### src/rtl/operand_pkg.sv
// Shared types and helpers for the operand loader.
//   state_e : loader FSM states
//   OP_*    : default geometry (32-bit elements, 64-bit row beats)
//   elem()  : slice element k out of a default-width row beat
package operand_pkg;

    localparam int unsigned OP_DATA_WIDTH = 32;
    localparam int unsigned OP_BUS_WIDTH  = 64;
    localparam int unsigned OP_MAX_DIM    = OP_BUS_WIDTH / OP_DATA_WIDTH;

    typedef enum logic [1:0] {
        StIdle    = 2'd0,
        StWaitRow = 2'd1,
        StWrite   = 2'd2,
        StDone    = 2'd3
    } state_e;

    function automatic logic [OP_DATA_WIDTH-1:0] elem(
        input logic [OP_BUS_WIDTH-1:0] row,
        input int unsigned             k
    );
        return row[k*OP_DATA_WIDTH +: OP_DATA_WIDTH];
    endfunction

endpackage

### src/rtl/operand_row_unpacker.sv
// Row capture register with a column-indexed element mux.
//   clk, rst_n : clock, synchronous active-low reset (clears the buffer)
//   load       : capture row_data this cycle
//   row_data   : incoming row beat, element k at [k*DATA_WIDTH +: DATA_WIDTH]
//   col        : element index into the captured row
//   elem       : selected element of the captured row
module operand_row_unpacker
    import operand_pkg::*;
#(
    parameter int unsigned DATA_WIDTH = OP_DATA_WIDTH,
    parameter int unsigned BUS_WIDTH  = OP_BUS_WIDTH,
    parameter int unsigned MAX_DIM    = BUS_WIDTH / DATA_WIDTH,
    parameter int unsigned CNT_WIDTH  = (MAX_DIM > 1) ? $clog2(MAX_DIM) : 1
) (
    input  logic                  clk,
    input  logic                  rst_n,
    input  logic                  load,
    input  logic [BUS_WIDTH-1:0]  row_data,
    input  logic [CNT_WIDTH-1:0]  col,
    output logic [DATA_WIDTH-1:0] elem
);

    logic [BUS_WIDTH-1:0]  buf_q;
    logic [DATA_WIDTH-1:0] elems [MAX_DIM];

    always_ff @(posedge clk) begin
        if (!rst_n) begin
            buf_q <= '0;
        end else if (load) begin
            buf_q <= row_data;
        end
    end

    for (genvar k = 0; k < MAX_DIM; k++) begin : g_elems
        assign elems[k] = buf_q[k*DATA_WIDTH +: DATA_WIDTH];
    end

    assign elem = elems[col];

endmodule

### src/rtl/operand_loader.sv
// Write-side initiator for the operand register file. Accepts MAX_DIM row
// beats over valid/ready and writes each row out one element per cycle.
//   clk_i, rst_ni : clock, synchronous active-low reset
//   start_i       : begin loading a full MAX_DIM x MAX_DIM matrix (idle only)
//   row_data_i    : row beat, element k at [k*DATA_WIDTH +: DATA_WIDTH]
//   row_valid_i   : row beat valid
//   row_ready_o   : loader waiting for a row
//   mem_we_o      : register file write enable
//   mem_addr_o    : register file write address
//   mem_wdata_o   : register file write data
//   busy_o        : load in progress
//   done_o        : one-cycle pulse after the last element is written
module operand_loader
    import operand_pkg::*;
#(
    parameter int unsigned          DATA_WIDTH = OP_DATA_WIDTH,
    parameter int unsigned          BUS_WIDTH  = OP_BUS_WIDTH,
    parameter int unsigned          ADDR_WIDTH = 32,
    parameter int unsigned          MAX_DIM    = BUS_WIDTH / DATA_WIDTH,
    parameter logic [ADDR_WIDTH-1:0] BASE_ADDR = '0
) (
    input  logic                  clk_i,
    input  logic                  rst_ni,
    input  logic                  start_i,
    input  logic [BUS_WIDTH-1:0]  row_data_i,
    input  logic                  row_valid_i,
    output logic                  row_ready_o,
    output logic                  mem_we_o,
    output logic [ADDR_WIDTH-1:0] mem_addr_o,
    output logic [DATA_WIDTH-1:0] mem_wdata_o,
    output logic                  busy_o,
    output logic                  done_o
);

    localparam int unsigned CntW = (MAX_DIM > 1) ? $clog2(MAX_DIM) : 1;
    localparam logic [CntW-1:0] LastIdx = CntW'(MAX_DIM - 1);

    state_e          state_q, state_d;
    logic [CntW-1:0] row_q, row_d;
    logic [CntW-1:0] col_q, col_d;
    logic            load;
    logic [DATA_WIDTH-1:0] cur_elem;

    operand_row_unpacker #(
        .DATA_WIDTH (DATA_WIDTH),
        .BUS_WIDTH  (BUS_WIDTH),
        .MAX_DIM    (MAX_DIM),
        .CNT_WIDTH  (CntW)
    ) u_unpacker (
        .clk      (clk_i),
        .rst_n    (rst_ni),
        .load     (load),
        .row_data (row_data_i),
        .col      (col_q),
        .elem     (cur_elem)
    );

    always_ff @(posedge clk_i) begin
        if (!rst_ni) begin
            state_q <= StIdle;
            row_q   <= '0;
            col_q   <= '0;
        end else begin
            state_q <= state_d;
            row_q   <= row_d;
            col_q   <= col_d;
        end
    end

    // Next-state: the handshake is qualified by state only, so row_valid_i
    // and row_data_i have no effect outside StWaitRow.
    always_comb begin
        state_d = state_q;
        row_d   = row_q;
        col_d   = col_q;
        load    = 1'b0;
        unique case (state_q)
            StIdle: begin
                if (start_i) begin
                    state_d = StWaitRow;
                    row_d   = '0;
                end
            end
            StWaitRow: begin
                if (row_valid_i) begin
                    load    = 1'b1;
                    col_d   = '0;
                    state_d = StWrite;
                end
            end
            StWrite: begin
                if (col_q == LastIdx) begin
                    col_d = '0;
                    if (row_q == LastIdx) begin
                        state_d = StDone;
                    end else begin
                        row_d   = row_q + 1'b1;
                        state_d = StWaitRow;
                    end
                end else begin
                    col_d = col_q + 1'b1;
                end
            end
            StDone: begin
                state_d = StIdle;
            end
            default: begin
                state_d = StIdle;
            end
        endcase
    end

    // Outputs decode purely from registered state; address wraps in ADDR_WIDTH.
    always_comb begin
        row_ready_o = (state_q == StWaitRow);
        busy_o      = (state_q != StIdle);
        done_o      = (state_q == StDone);
        mem_we_o    = 1'b0;
        mem_addr_o  = '0;
        mem_wdata_o = '0;
        if (state_q == StWrite) begin
            mem_we_o    = 1'b1;
            mem_addr_o  = BASE_ADDR
                        + ADDR_WIDTH'(row_q) * ADDR_WIDTH'(MAX_DIM)
                        + ADDR_WIDTH'(col_q);
            mem_wdata_o = cur_elem;
        end
    end

endmodule
### config.mk
export PLATFORM = asap7
export DESIGN_NAME = operand_loader
export DESIGN_NICKNAME = d
export VERILOG_FILES = /design/src/rtl/operand_pkg.sv /design/src/rtl/operand_row_unpacker.sv /design/src/rtl/operand_loader.sv
export SDC_FILE = /design/constraint.sdc
export NUM_CORES = 1
export LEC_CHECK = 0
export BUFFER_PORTS_ARGS = -buffer_cell BUFx3_ASAP7_75t_R
export CORE_ASPECT_RATIO = 0.9
export CORE_MARGIN = 1.5
export CORE_UTILIZATION = 30
export CORNER = BC
export DETAILED_ROUTE_END_ITERATION = 7
export PLACE_DENSITY = 0.58
export SYNTH_ARGS = -nofsm -noshare
export SYNTH_HDL_FRONTEND = slang
export SYNTH_HIERARCHICAL = 1
export SYNTH_MINIMUM_KEEP_SIZE = 0
export SYNTH_SLANG_ARGS = --single-unit
export TNS_END_PERCENT = 30
### constraint.sdc
# times in ps, capacitances in fF
create_clock -name clk_i -period 240 [get_ports clk_i]
set_input_delay 12 -clock clk_i [delete_from_list [all_inputs] [get_ports clk_i]]
set_output_delay 12 -clock clk_i [all_outputs]
set_load 5 [all_outputs]
# Word level (Yosys, flattened, before mapping)
# Index checks and enable logic that the tools add are counted.
word_totals:
  register_bits: 68
  latch_bits: 0
  ram_bits: 0
  romBits: 0
  input_bits: 68
  word_cells: 42
  mem_count: 0
classes:
  addsub: 3
  n_mul: 0
  div_mod_pow: 0
  n_lt_le_gt_ge: 1
  eq_ne: 6
  shifts: 0
  mux: 20
  bitwise_logic: 1
  n_reduce_logical: 7
op_table:
  columns: ["operator", "n"]
  rows:
  - ["two-way mux 32 bit", 4]
  - ["two-way mux 1 bit", 8]
  - ["two-way mux 2 bit", 4]
  - ["case mux 2 bit (4 select lines)", 1]
  - ["!= test 2 bit, second input constant", 3]
  - ["AND reduction 3 bit", 2]
  - ["nonzero test 2 bit", 3]
  - ["equality test 2 bit, second input constant", 2]
  - ["case mux 1 bit (2 select lines)", 2]
  - ["adder 2 x 1 -> 3 bit", 1]
  - ["two-way mux 3 bit", 1]
  - ["adder 1 bit, second input constant", 2]
  - ["equality test 2 x 1 -> 1 bit, second input constant", 1]
  - ["greater-or-equal comparator 2 bit, second input constant", 1]
  - ["zero test 2 bit", 1]
  - ["inverter 1 -> 2 bit", 1]
  - ["AND reduction 2 bit", 1]

# Logic depth before layout (Yosys ltp)
# Gate-level depths: netlist of the first run.
depth:
  depth_word: 5
  depth_mapped: 7
  mapped_depth_nobuf: 4

# Modules after synthesis
# The synthesis of the first run kept the hierarchy.
modules_own_cells:
  columns: ["module", "instances", "cells_each", "area_each_um2", "seq_area_each_um2"]
  rows:
  - ["operand_row_unpacker", 1, 380, 47.093, 18.662]
  - ["operand_loader", 1, 100, 9.783, 1.166]

# Least setup slack after synthesis of the first run
# No wires, ideal clock.
synth_path:
  path_kind: "register to register"
  startpoint: "register state_q[0]"
  endpoint: "register u_unpacker.buf_q[10]"
  setup_ps: 15.1
  t_arrival_ps: 148.3
  required_ps: 224.9
  path_slack_ps: 76.6
  stages_incl_launch_ff: 8
  n_path_buf: 3
  period_less_slack_ps: 163.4
  cell_sequence: "DFFHQNx1 -> BUFx6f -> INVx1 -> AND3x4 -> BUFx6f -> BUFx6f -> AND2x2 -> OA21x2"
synth_via:
  elab_chain_len: 2
synth_lines:
  columns: ["element", "line", "text"]
  rows:
  - ["start, declared", "operand_loader.sv:38", "state_e state_q, state_d;"]
  - ["start signal, assigned", "operand_loader.sv:60", "state_q <= StIdle;"]
  - ["start signal, assigned", "operand_loader.sv:64", "state_q <= state_d;"]
  - ["equality test 2 x 1 -> 1 bit", "operand_loader.sv:77", "unique case (state_q)"]
  - ["two-way mux 1 bit", "operand_loader.sv:77", null]
  - ["net load", "operand_loader.sv:41", "logic load;"]
  - ["end signal, assigned", "operand_row_unpacker.sv:30", "buf_q <= row_data;"]
  - ["end, declared", "operand_row_unpacker.sv:23", "logic [BUS_WIDTH-1:0] buf_q;"]
# The timed path passes the listed nets, and every way through them passes these cells.
# A chain may end at the register's enable or synchronous reset.

# Worst setup path after layout of the first run
layout_path:
  startpoint: "register col_q"
  endpoint: "output port mem_wdata_o[24]"
layout_via:
  elab_chain_len: 5
layout_lines:
  columns: ["element", "line", "text"]
  rows:
  - ["start, declared", "operand_loader.sv:40", "logic [CntW-1:0] col_q, col_d;"]
  - ["start signal, assigned", "operand_loader.sv:66", "col_q <= col_d;"]
  - ["inverter 1 -> 2 bit (not written as such)", "operand_row_unpacker.sv:38", "assign elem = elems[col];"]
  - ["two-way mux 32 bit (not written as such) (3 in a row)", "operand_row_unpacker.sv:38", null]
  - ["net cur_elem[24]", "operand_loader.sv:42", "logic [DATA_WIDTH-1:0] cur_elem;"]
  - ["two-way mux 32 bit", "operand_loader.sv:121", "if (state_q == StWrite) begin"]
  - ["end, declared", "operand_loader.sv:30", "output logic [DATA_WIDTH-1:0] mem_wdata_o,"]
# The timed path passes the listed nets, and every way through them passes these cells. The select of a mux whose other input is x is not followed.

==> results_dict.tcl, run 1 <==
set metrics [dict create \
    timing.rr.start "state_q[0]" \
    async_reset_ff_frac 0 \
    syn_area_per_cell_um2 0.1185 \
    slew_violations 0 \
    io_buffers 105 \
    final_nets 744 \
    vias 4297 \
    fmax_mhz 4372 \
    grt_max_degree 64 \
    routedWlPerCell_um 1.671 \
    cts_setup_buffers 0 \
    critical_path_class "flip-flop to primary output" \
    drive_gt1_frac 0.6065 \
    viasPerCell 5.545 \
    syn_to_final_growth_pct 31.71 \
    power_density_nw_per_um2 14570 \
    fin_area_um2 74.91 \
    synthCells 480 \
    first_pass_iters 2 \
    peakVddDrop_v 0.003750 \
    synthDistinctLibCells 21 \
    rows 47 \
    grt_first_pass_wirelength_um 2059 \
    worstPathMaxFanout 21 \
    synth_area_um2 56.88 \
    route.m3.wl_um 552 \
    dieHeight_um 16.06 \
    synth_top_area_cell "DFFHQNx1" \
    hold_violations 0 \
    cts_buffers 9 \
    ioPinCount 136 \
    rr_endpoint "u_unpacker/buf_q[35]" \
    core_area_um2 183.7 \
    htree_levels 3 \
    yosys_register_bits 68 \
    max_cap_violations 0 \
    grt_overflow 0 \
    dpl_cell_area_um2 64.90 \
    hpwl_um 905.6 \
    die_w_um 17.51 \
    status "finished clean" \
    synth_top_area_share 0.3486 \
    power_uw 1091 \
    rrSetupSlack_ps 62 \
    initial_core_util 0.3097 \
    skew_ps 2.039 \
    crit_path_end "mem_wdata_o[24]" \
    wl_m4_um 105 \
    grt_pass1_vias 4269 \
    setup_viol 0 \
    wirelength_um 1295 \
    clock_path_buffers 2 \
    min_period_ps 228.7 \
    synth.most_common_cell "OA21x2" \
    dieArea_um2 281.3 \
    ant_nets 0 \
    route.top_layer_used "M5" \
    worst_pin_slew_ps 176.5 \
    clk_latency_ps 46 \
    grtUsageTotal 0.05638 \
    worstPathRequired_ps 228 \
    crit_arrival_ps 217 \
    yosysWarnings 33 \
    synth_commonest_cells "OA21x2, DFFHQNx1, AND2x2, NOR2x1, BUFx2" \
    root_buffer "BUFx4" \
    fin_crit_sh 0.9530 \
    gp_congestion 0.5214 \
    rsz0062_at_grt "no" \
    r2r_cells 5 \
    startpoint "col_q" \
    antenna_cells 0 \
    endpoint_kind "primary output" \
    critPathLaunchType "flip-flop" \
    leakagePower_uw 0.05268 \
    cts.sink_count 68 \
    hold_class "input pin to flip-flop" \
    tns_ps 0 \
    clk_pin_slew_worst_paths_ps 16 \
    drt-m2-wl_um 558 \
    slew_headroom 0.4484 \
    synth_area_leaders "DFFHQNx1, OA21x2, AND2x2, NOR2x1, BUFx2" \
    yosysSeqAreaShare 0.3486 \
    route.detailed.drc 0 \
    tritoncts "done" \
    drt-initial-drc-count 85 \
    yosys_most_used_dff "DFFHQNx1" \
]
-- layout by cell type (no fill, tap or decap), types with 7 or more instances in the layout --
cell type and count:
BUFx3 109, BUFx2 108, OA21x2 100, DFFHQNx1 68, AND2x2 67, NOR2x1 66
INVx1 35, AND3x1 33, NAND2x1 32, TIELOx1 30, BUFx4 9, BUFx6f 7
-- critical path, cell delays in order (launching register included) --
cell and delay (ps):
DFFHQNx1 47, INVx3 24, BUFx6f 27, NAND2x1 12, OA21x2 16, AND3x1 19
BUFx3 18
-- stage by stage --
stage | setup slack (ps) | hold WS (ps) | instances | utilization
2_1_floorplan | 76.61 | 12.23 | 509 | -
3_3_place_gp | 59.39 | 38.73 | 652 | 0.3534
3_5_place_dp | 56.29 | 39.07 | 652 | 0.3534
4_1_cts | 2.565 | 0.0009090 | 749 | 0.3975
5_1_grt | 1.013 | 0.1287 | 775 | 0.4079
6_report | 11.27 | 2.314 | 775 | 0.4079
-- worst min-delay path by stage --
stage | startpoint | end | slack [ps] | cells after the start
floorplan | rst_ni | col_q | 12 | 2
global placement | start_i | row_q | 39 | 3
detailed placement | start_i | row_q | 39 | 3
CTS | row_data_i[8] | u_unpacker/buf_q[8] | 0.0009 | 4
global route | row_data_i[35] | u_unpacker/buf_q[35] | 0.1 | 4
finish | row_valid_i | col_q | 2 | 4
-- final cells by class --
cell class / instances / area [um^2]
fill: 935 / 108.7
timing repair buffer: 223 / 18.36
tie: 30 / 1.312
multi-input combinational: 307 / 28.78
clock buffer: 15 / 2.129
sequential: 68 / 19.83
inverter: 37 / 1.691
tap: 94 / 2.741
clock inverter: 1 / 0.07290
-- routing by layer --
layer,vias up,GRT usage
M1,1844,-
M2,2159,0.1265
M3,212,0.1017
M4,82,0.02386
M5,0,0.02533
M6,0,0
M7,-,0
-- logic make-up (layout without fill, tap and decap cells) --
kind of cell	count (synthesis)	count (layout)	share of synthesized area
buffers and inverters	104	276	0.1446
flip-flops	68	68	0.3486
AO/OA/AOI/OAI	106	106	0.1917
other	1	30	0.0007690
AND/OR/NAND/NOR	201	201	0.3143
-- registers in the layout, summed over array words and instances, names as in the netlist --
name,count
u_unpacker/buf_q,64
state_q,2
col_q,1
row_q,1
-- power breakdown --
part           switching [uW]  internal, uW
clock                     161           228
sequential               13.4           452
combinational             113           124
total                     287           804
-- repair_timing --
| item | 4_1_cts | 5_1_grt |
|---|---|---|
| hold buffers | 81 | 26 |
| resized for setup | 0 | 1 |
| endpoints found under the hold margin | 67 | 26 |
| setup endpoints to repair | 0 | 19 |
Power figures use the tool's default switching activity.
==> inputs of run 2 (changes only) <==
CORE_UTILIZATION = 58   (was 30)
CTS_BUF_LIST = BUFx4_ASAP7_75t_R   (was unset)
PLACE_DENSITY = 0.94   (was 0.58)
==> results_dict.tcl, run 2 (synthesis gave the netlist of run 1 again) <==
set metrics [dict create \
    critPathLaunchType "flip-flop" \
    hold_class "input pin to flip-flop" \
    place_ws_ps 57.53 \
    dieArea_um2 166.6 \
    clock_power_share 0.280 \
    slew_violations 0 \
    wirelength_um 1235 \
    fin_crit_sh 0.9735 \
    crit_arrival_ps 222 \
    routedWlPerCell_um 1.744 \
    clk_pin_slew_worst_paths_ps 19 \
    cts.sink_count 68 \
    rows 34 \
    worst_pin_slew_ps 163.2 \
    die_w_um 13.44 \
    critical_path_class "flip-flop to primary output" \
    setup_viol 0 \
    dpl_cell_area_um2 63.93 \
    p_int_uw 669.3 \
    wl_m4_um 106 \
    p_comb_frac 0.234 \
    largest_reg_flops 64 \
    grt_max_degree 68 \
    largest_register "u_unpacker/buf_q" \
    cts_buffers 9 \
    route.detailed.drc 0 \
    tritoncts "done" \
    worstPathRequired_ps 228 \
    register_area_um2 19.83 \
    switching_power_uw 288.7 \
    largestRegisters "u_unpacker/buf_q: 64 flops, state_q: 2 flops" \
    grtUsageTotal 0.08997 \
    first_pass_iters 4 \
    cts_setup_buffers 0 \
    core_area_um2 95.67 \
    fmax_mhz 4280 \
    htree_levels 3 \
    peakVddDrop_v 0.007633 \
    gp_congestion 0.5390 \
    slew_headroom 0.4899 \
    skew_ps 2.726 \
    fin_area_um2 70.32 \
    ioPinCount 136 \
    seq_power_share 0.485 \
    setup_slack_ps 6.371 \
    multiInputGateArea_um2 28.78 \
    final_cell_mix "BUFx3, OA21x2, DFFHQNx1" \
    hold_violations 0 \
    leakagePower_uw 0.04988 \
    final_nets 703 \
    tns_ps 0 \
    max_cap_violations 0 \
    p_sw_frac 0.3014 \
    rsz0062_at_grt "no" \
    clk_latency_ps 46 \
    final_common_cell "BUFx3" \
    initial_core_util 0.5945 \
    route.m3.wl_um 602 \
    syn_to_final_growth_pct 23.63 \
    grt_first_pass_wirelength_um 1962 \
    grt_pass1_vias 4249 \
    min_period_ps 233.6 \
    power_uw 958.1 \
    ant_nets 0 \
    drt-m2-wl_um 449 \
    vias 4274 \
    rrSetupSlack_ps 59 \
    grt_overflow 0 \
    clock_path_buffers 2 \
    viasPerCell 6.037 \
    dieHeight_um 12.39 \
    drt-initial-drc-count 54 \
    drive_gt1_frac 0.5813 \
    io_buffers 105 \
    antenna_cells 0 \
    status "finished clean" \
    power_density_nw_per_um2 13620 \
    fillers 466 \
    worstPathMaxFanout 67 \
    root_buffer "BUFx4" \
    endpoint_kind "primary output" \
    hpwl_um 846.8 \
]
## run 2: cell types whose count changed in the layout (fill, tap and decap cells not counted)
| cell | previous run | this run |
|---|---|---|
| BUFx12 | 2 | 0 |
| BUFx6f | 7 | 4 |
| BUFx3 | 109 | 110 |
| BUFx10 | 0 | 1 |
| BUFx24 | 1 | 0 |
| INVx4 | 1 | 5 |
| BUFx2 | 108 | 67 |
| BUFx4f | 2 | 0 |
| INVx3 | 2 | 0 |
| INVx2 | 0 | 4 |
## run 2: power groups by stage
stage          clock, uW  sequential (uW)  combinational [uW]
2_1_floorplan          0              480                 177
3_3_place_gp           0              481                 195
3_5_place_dp           0              481                 197
4_1_cts              272              465                 222
5_1_grt              284              466                 233
6_report             268              465                 225
## run 2: critical path, stage by stage, from the launching register on
cell and delay (ps):
DFFHQNx1 47, INVx2 7, BUFx10 25, NAND2x1 19
OA21x2 18, AND3x1 19, BUFx3 18
## run 2: final cells by class
type                            instances  area share
Clock buffer                            9     0.01306
Clock inverter                          7    0.007464
Inverter                               37     0.02384
Multi-Input combinational cell        307      0.4093
Sequential cell                        68      0.2820
Tap cell                               68     0.02820
Tie cell                               30     0.01866
Timing Repair Buffer                  182      0.2175
## run 2: metal layers
| metal | vias up | track usage | part of all wire |
|---|---|---|---|
| M5 | 0 | 0.03548 | 0.062 |
| M4 | 86 | 0.03259 | 0.086 |
| M2 | 2162 | 0.1817 | 0.36 |
| M3 | 264 | 0.1880 | 0.49 |
| M1 | 1762 | - | - |
| M6 | 0 | 0 | 0 |
| M7 | - | 0 | 0 |
## run 2: worst paths after layout
path,startpoint,end,depth (start not counted)
worst min-delay path,row_data_i[27],u_unpacker/buf_q[27],4
worst min register to register,u_unpacker/buf_q[21],u_unpacker/buf_q[21],2
worst max-delay path,col_q,mem_wdata_o[9],6
worst max register to register,state_q[0],u_unpacker/buf_q[40],5
## run 2: timing repair
action | in CTS | in global routing
hold endpoints to repair | 66 | 0
setup endpoints to repair | 0 | 13
hold buffers | 67 | 0
resized for setup | 0 | 2
## run 2: stage by stage
stage | hold slack, ps | cells | util
6_report | 1.566 | 708 | 0.7350
5_1_grt | 0.07957 | 708 | 0.7350
4_1_cts | 1.036 | 708 | 0.7344
3_5_place_dp | 38.32 | 625 | 0.6682
3_3_place_gp | 38.28 | 625 | 0.6682
2_1_floorplan | 12.23 | 509 | -
==> inputs of run 3 (changes only) <==
CORE_ASPECT_RATIO = unset   (was 0.9)
==> results_dict.tcl, run 3 (synthesis gave the netlist of run 1 again) <==
set metrics [dict create \
    status "finished clean" \
    vias 4197 \
    peakVddDrop_v 0.005304 \
    grt_max_degree 44 \
    dieArea_um2 166.5 \
    fillers 469 \
    grtUsageTotal 0.08596 \
    wirelength_um 1191 \
    cts_setup_buffers 0 \
    grt_overflow 0 \
    drive_gt1_frac 0.5799 \
    syn_to_final_growth_pct 23.43 \
    die_w_um 12.90 \
    hpwl_um 814.4 \
    io_buffers 105 \
    final_common_cell "BUFx3" \
    setup_viol 0 \
    worstPathRequired_ps 228 \
    antenna_cells 0 \
    largest_reg_flops 64 \
    dieHeight_um 12.90 \
    endpoint_kind "primary output" \
    clk_latency_ps 45 \
    ioPinCount 136 \
    dp_cells 630 \
    post_cts_resized 0 \
    tritoncts "done" \
    critPathLaunchType "flip-flop" \
    largest_register "u_unpacker/buf_q" \
    slew_headroom 0.7350 \
    htree_levels 3 \
    grt_first_pass_wirelength_um 1884 \
    fin_crit_sh 0.9482 \
    routedWlPerCell_um 1.677 \
    worst_pin_slew_ps 84.80 \
    worstPathMaxFanout 43 \
    grt_pass1_vias 4142 \
    first_pass_iters 3 \
    power_density_nw_per_um2 13340 \
    ant_nets 0 \
    largestRegisters "u_unpacker/buf_q: 64 flops, state_q: 2 flops" \
    skew_ps 2.603 \
    min_period_ps 227.6 \
    hold_violations 0 \
    holdBufCountCts 66 \
    viasPerCell 5.911 \
    final_nets 703 \
    root_buffer "BUFx4" \
    final_cell_mix "BUFx3, OA21x2, DFFHQNx1" \
    rsz0062_at_grt "no" \
    route.detailed.drc 0 \
    tns_ps 0 \
    crit_arrival_ps 216 \
    instances_no_fill 710 \
    cts_buffers 9 \
    core_area_um2 96.05 \
    fmax_mhz 4394 \
    slew_violations 0 \
    clock_path_buffers 2 \
    initial_core_util 0.5921 \
    hold_class "input pin to flip-flop" \
    cts.sink_count 68 \
    max_cap_violations 0 \
    gp_congestion 0.5524 \
    critical_path_class "flip-flop to primary output" \
    leakagePower_uw 0.04969 \
    drt-initial-drc-count 67 \
    clk_pin_slew_worst_paths_ps 16 \
    rows 36 \
]
## run 3: area by class of cell
cell class              count  area [um^2]  area share
well taps                  72        2.100     0.02991
flip-flops and latches     68        19.83      0.2825
repair buffers            182        15.25      0.2172
clock inverters             4       0.2333    0.003323
multi-input cells         307        28.78      0.4100
tie cells                  30        1.312     0.01869
inverters                  37        1.677     0.02388
clock buffers              10        1.021     0.01454
## run 3: final timing paths
check                       start                   end  slack [ps]  cells past startpoint
max                         col_q        mem_wdata_o[7]          12                      6
min                        rst_ni  u_unpacker/buf_q[55]         0.8                      2
max reg2reg            state_q[0]  u_unpacker/buf_q[63]          57                      5
min reg2reg  u_unpacker/buf_q[25]  u_unpacker/buf_q[25]          50                      2
## run 3: per-layer routing
layer | wire length (um) | GRT usage
M5 | 72 | 0.03250
M6 | 0 | 0
M2 | 449 | 0.1728
M3 | 559 | 0.1764
M7 | 0 | 0
M4 | 109 | 0.03831
## run 3: critical path: stages (launching register included)
cell	delay, ps
DFFHQNx1	46
INVx2	9
BUFx6f	23
NAND2x1	19
OA21x2	18
AND3x1	19
BUFx3	18
## run 3: per-stage QoR
stage               cell area, um^2  power (uW)  setup WS (ps)  utilization  hold slack [ps]
floorplan                     58.15       656.5          76.61            -            12.23
detailed placement            64.14       676.6          57.84       0.6677            39.16
global placement              64.14       674.5          61.82       0.6677            38.24
global route                  70.20       959.6          4.589       0.7309           0.6464
CTS                           70.20       936.7          21.67       0.7309            2.271
finish                        70.20       936.6          12.43       0.7309           0.7659
## run 3: where the power goes
| group | total [uW] | switching [uW] | internal [uW] | leakage [uW] |
|---|---|---|---|---|
| Sequential | 466 | 13.3 | 452 | 0.0112 |
| Clock | 248 | 144 | 105 | 0.000892 |
| Combinational | 223 | 110 | 113 | 0.0376 |
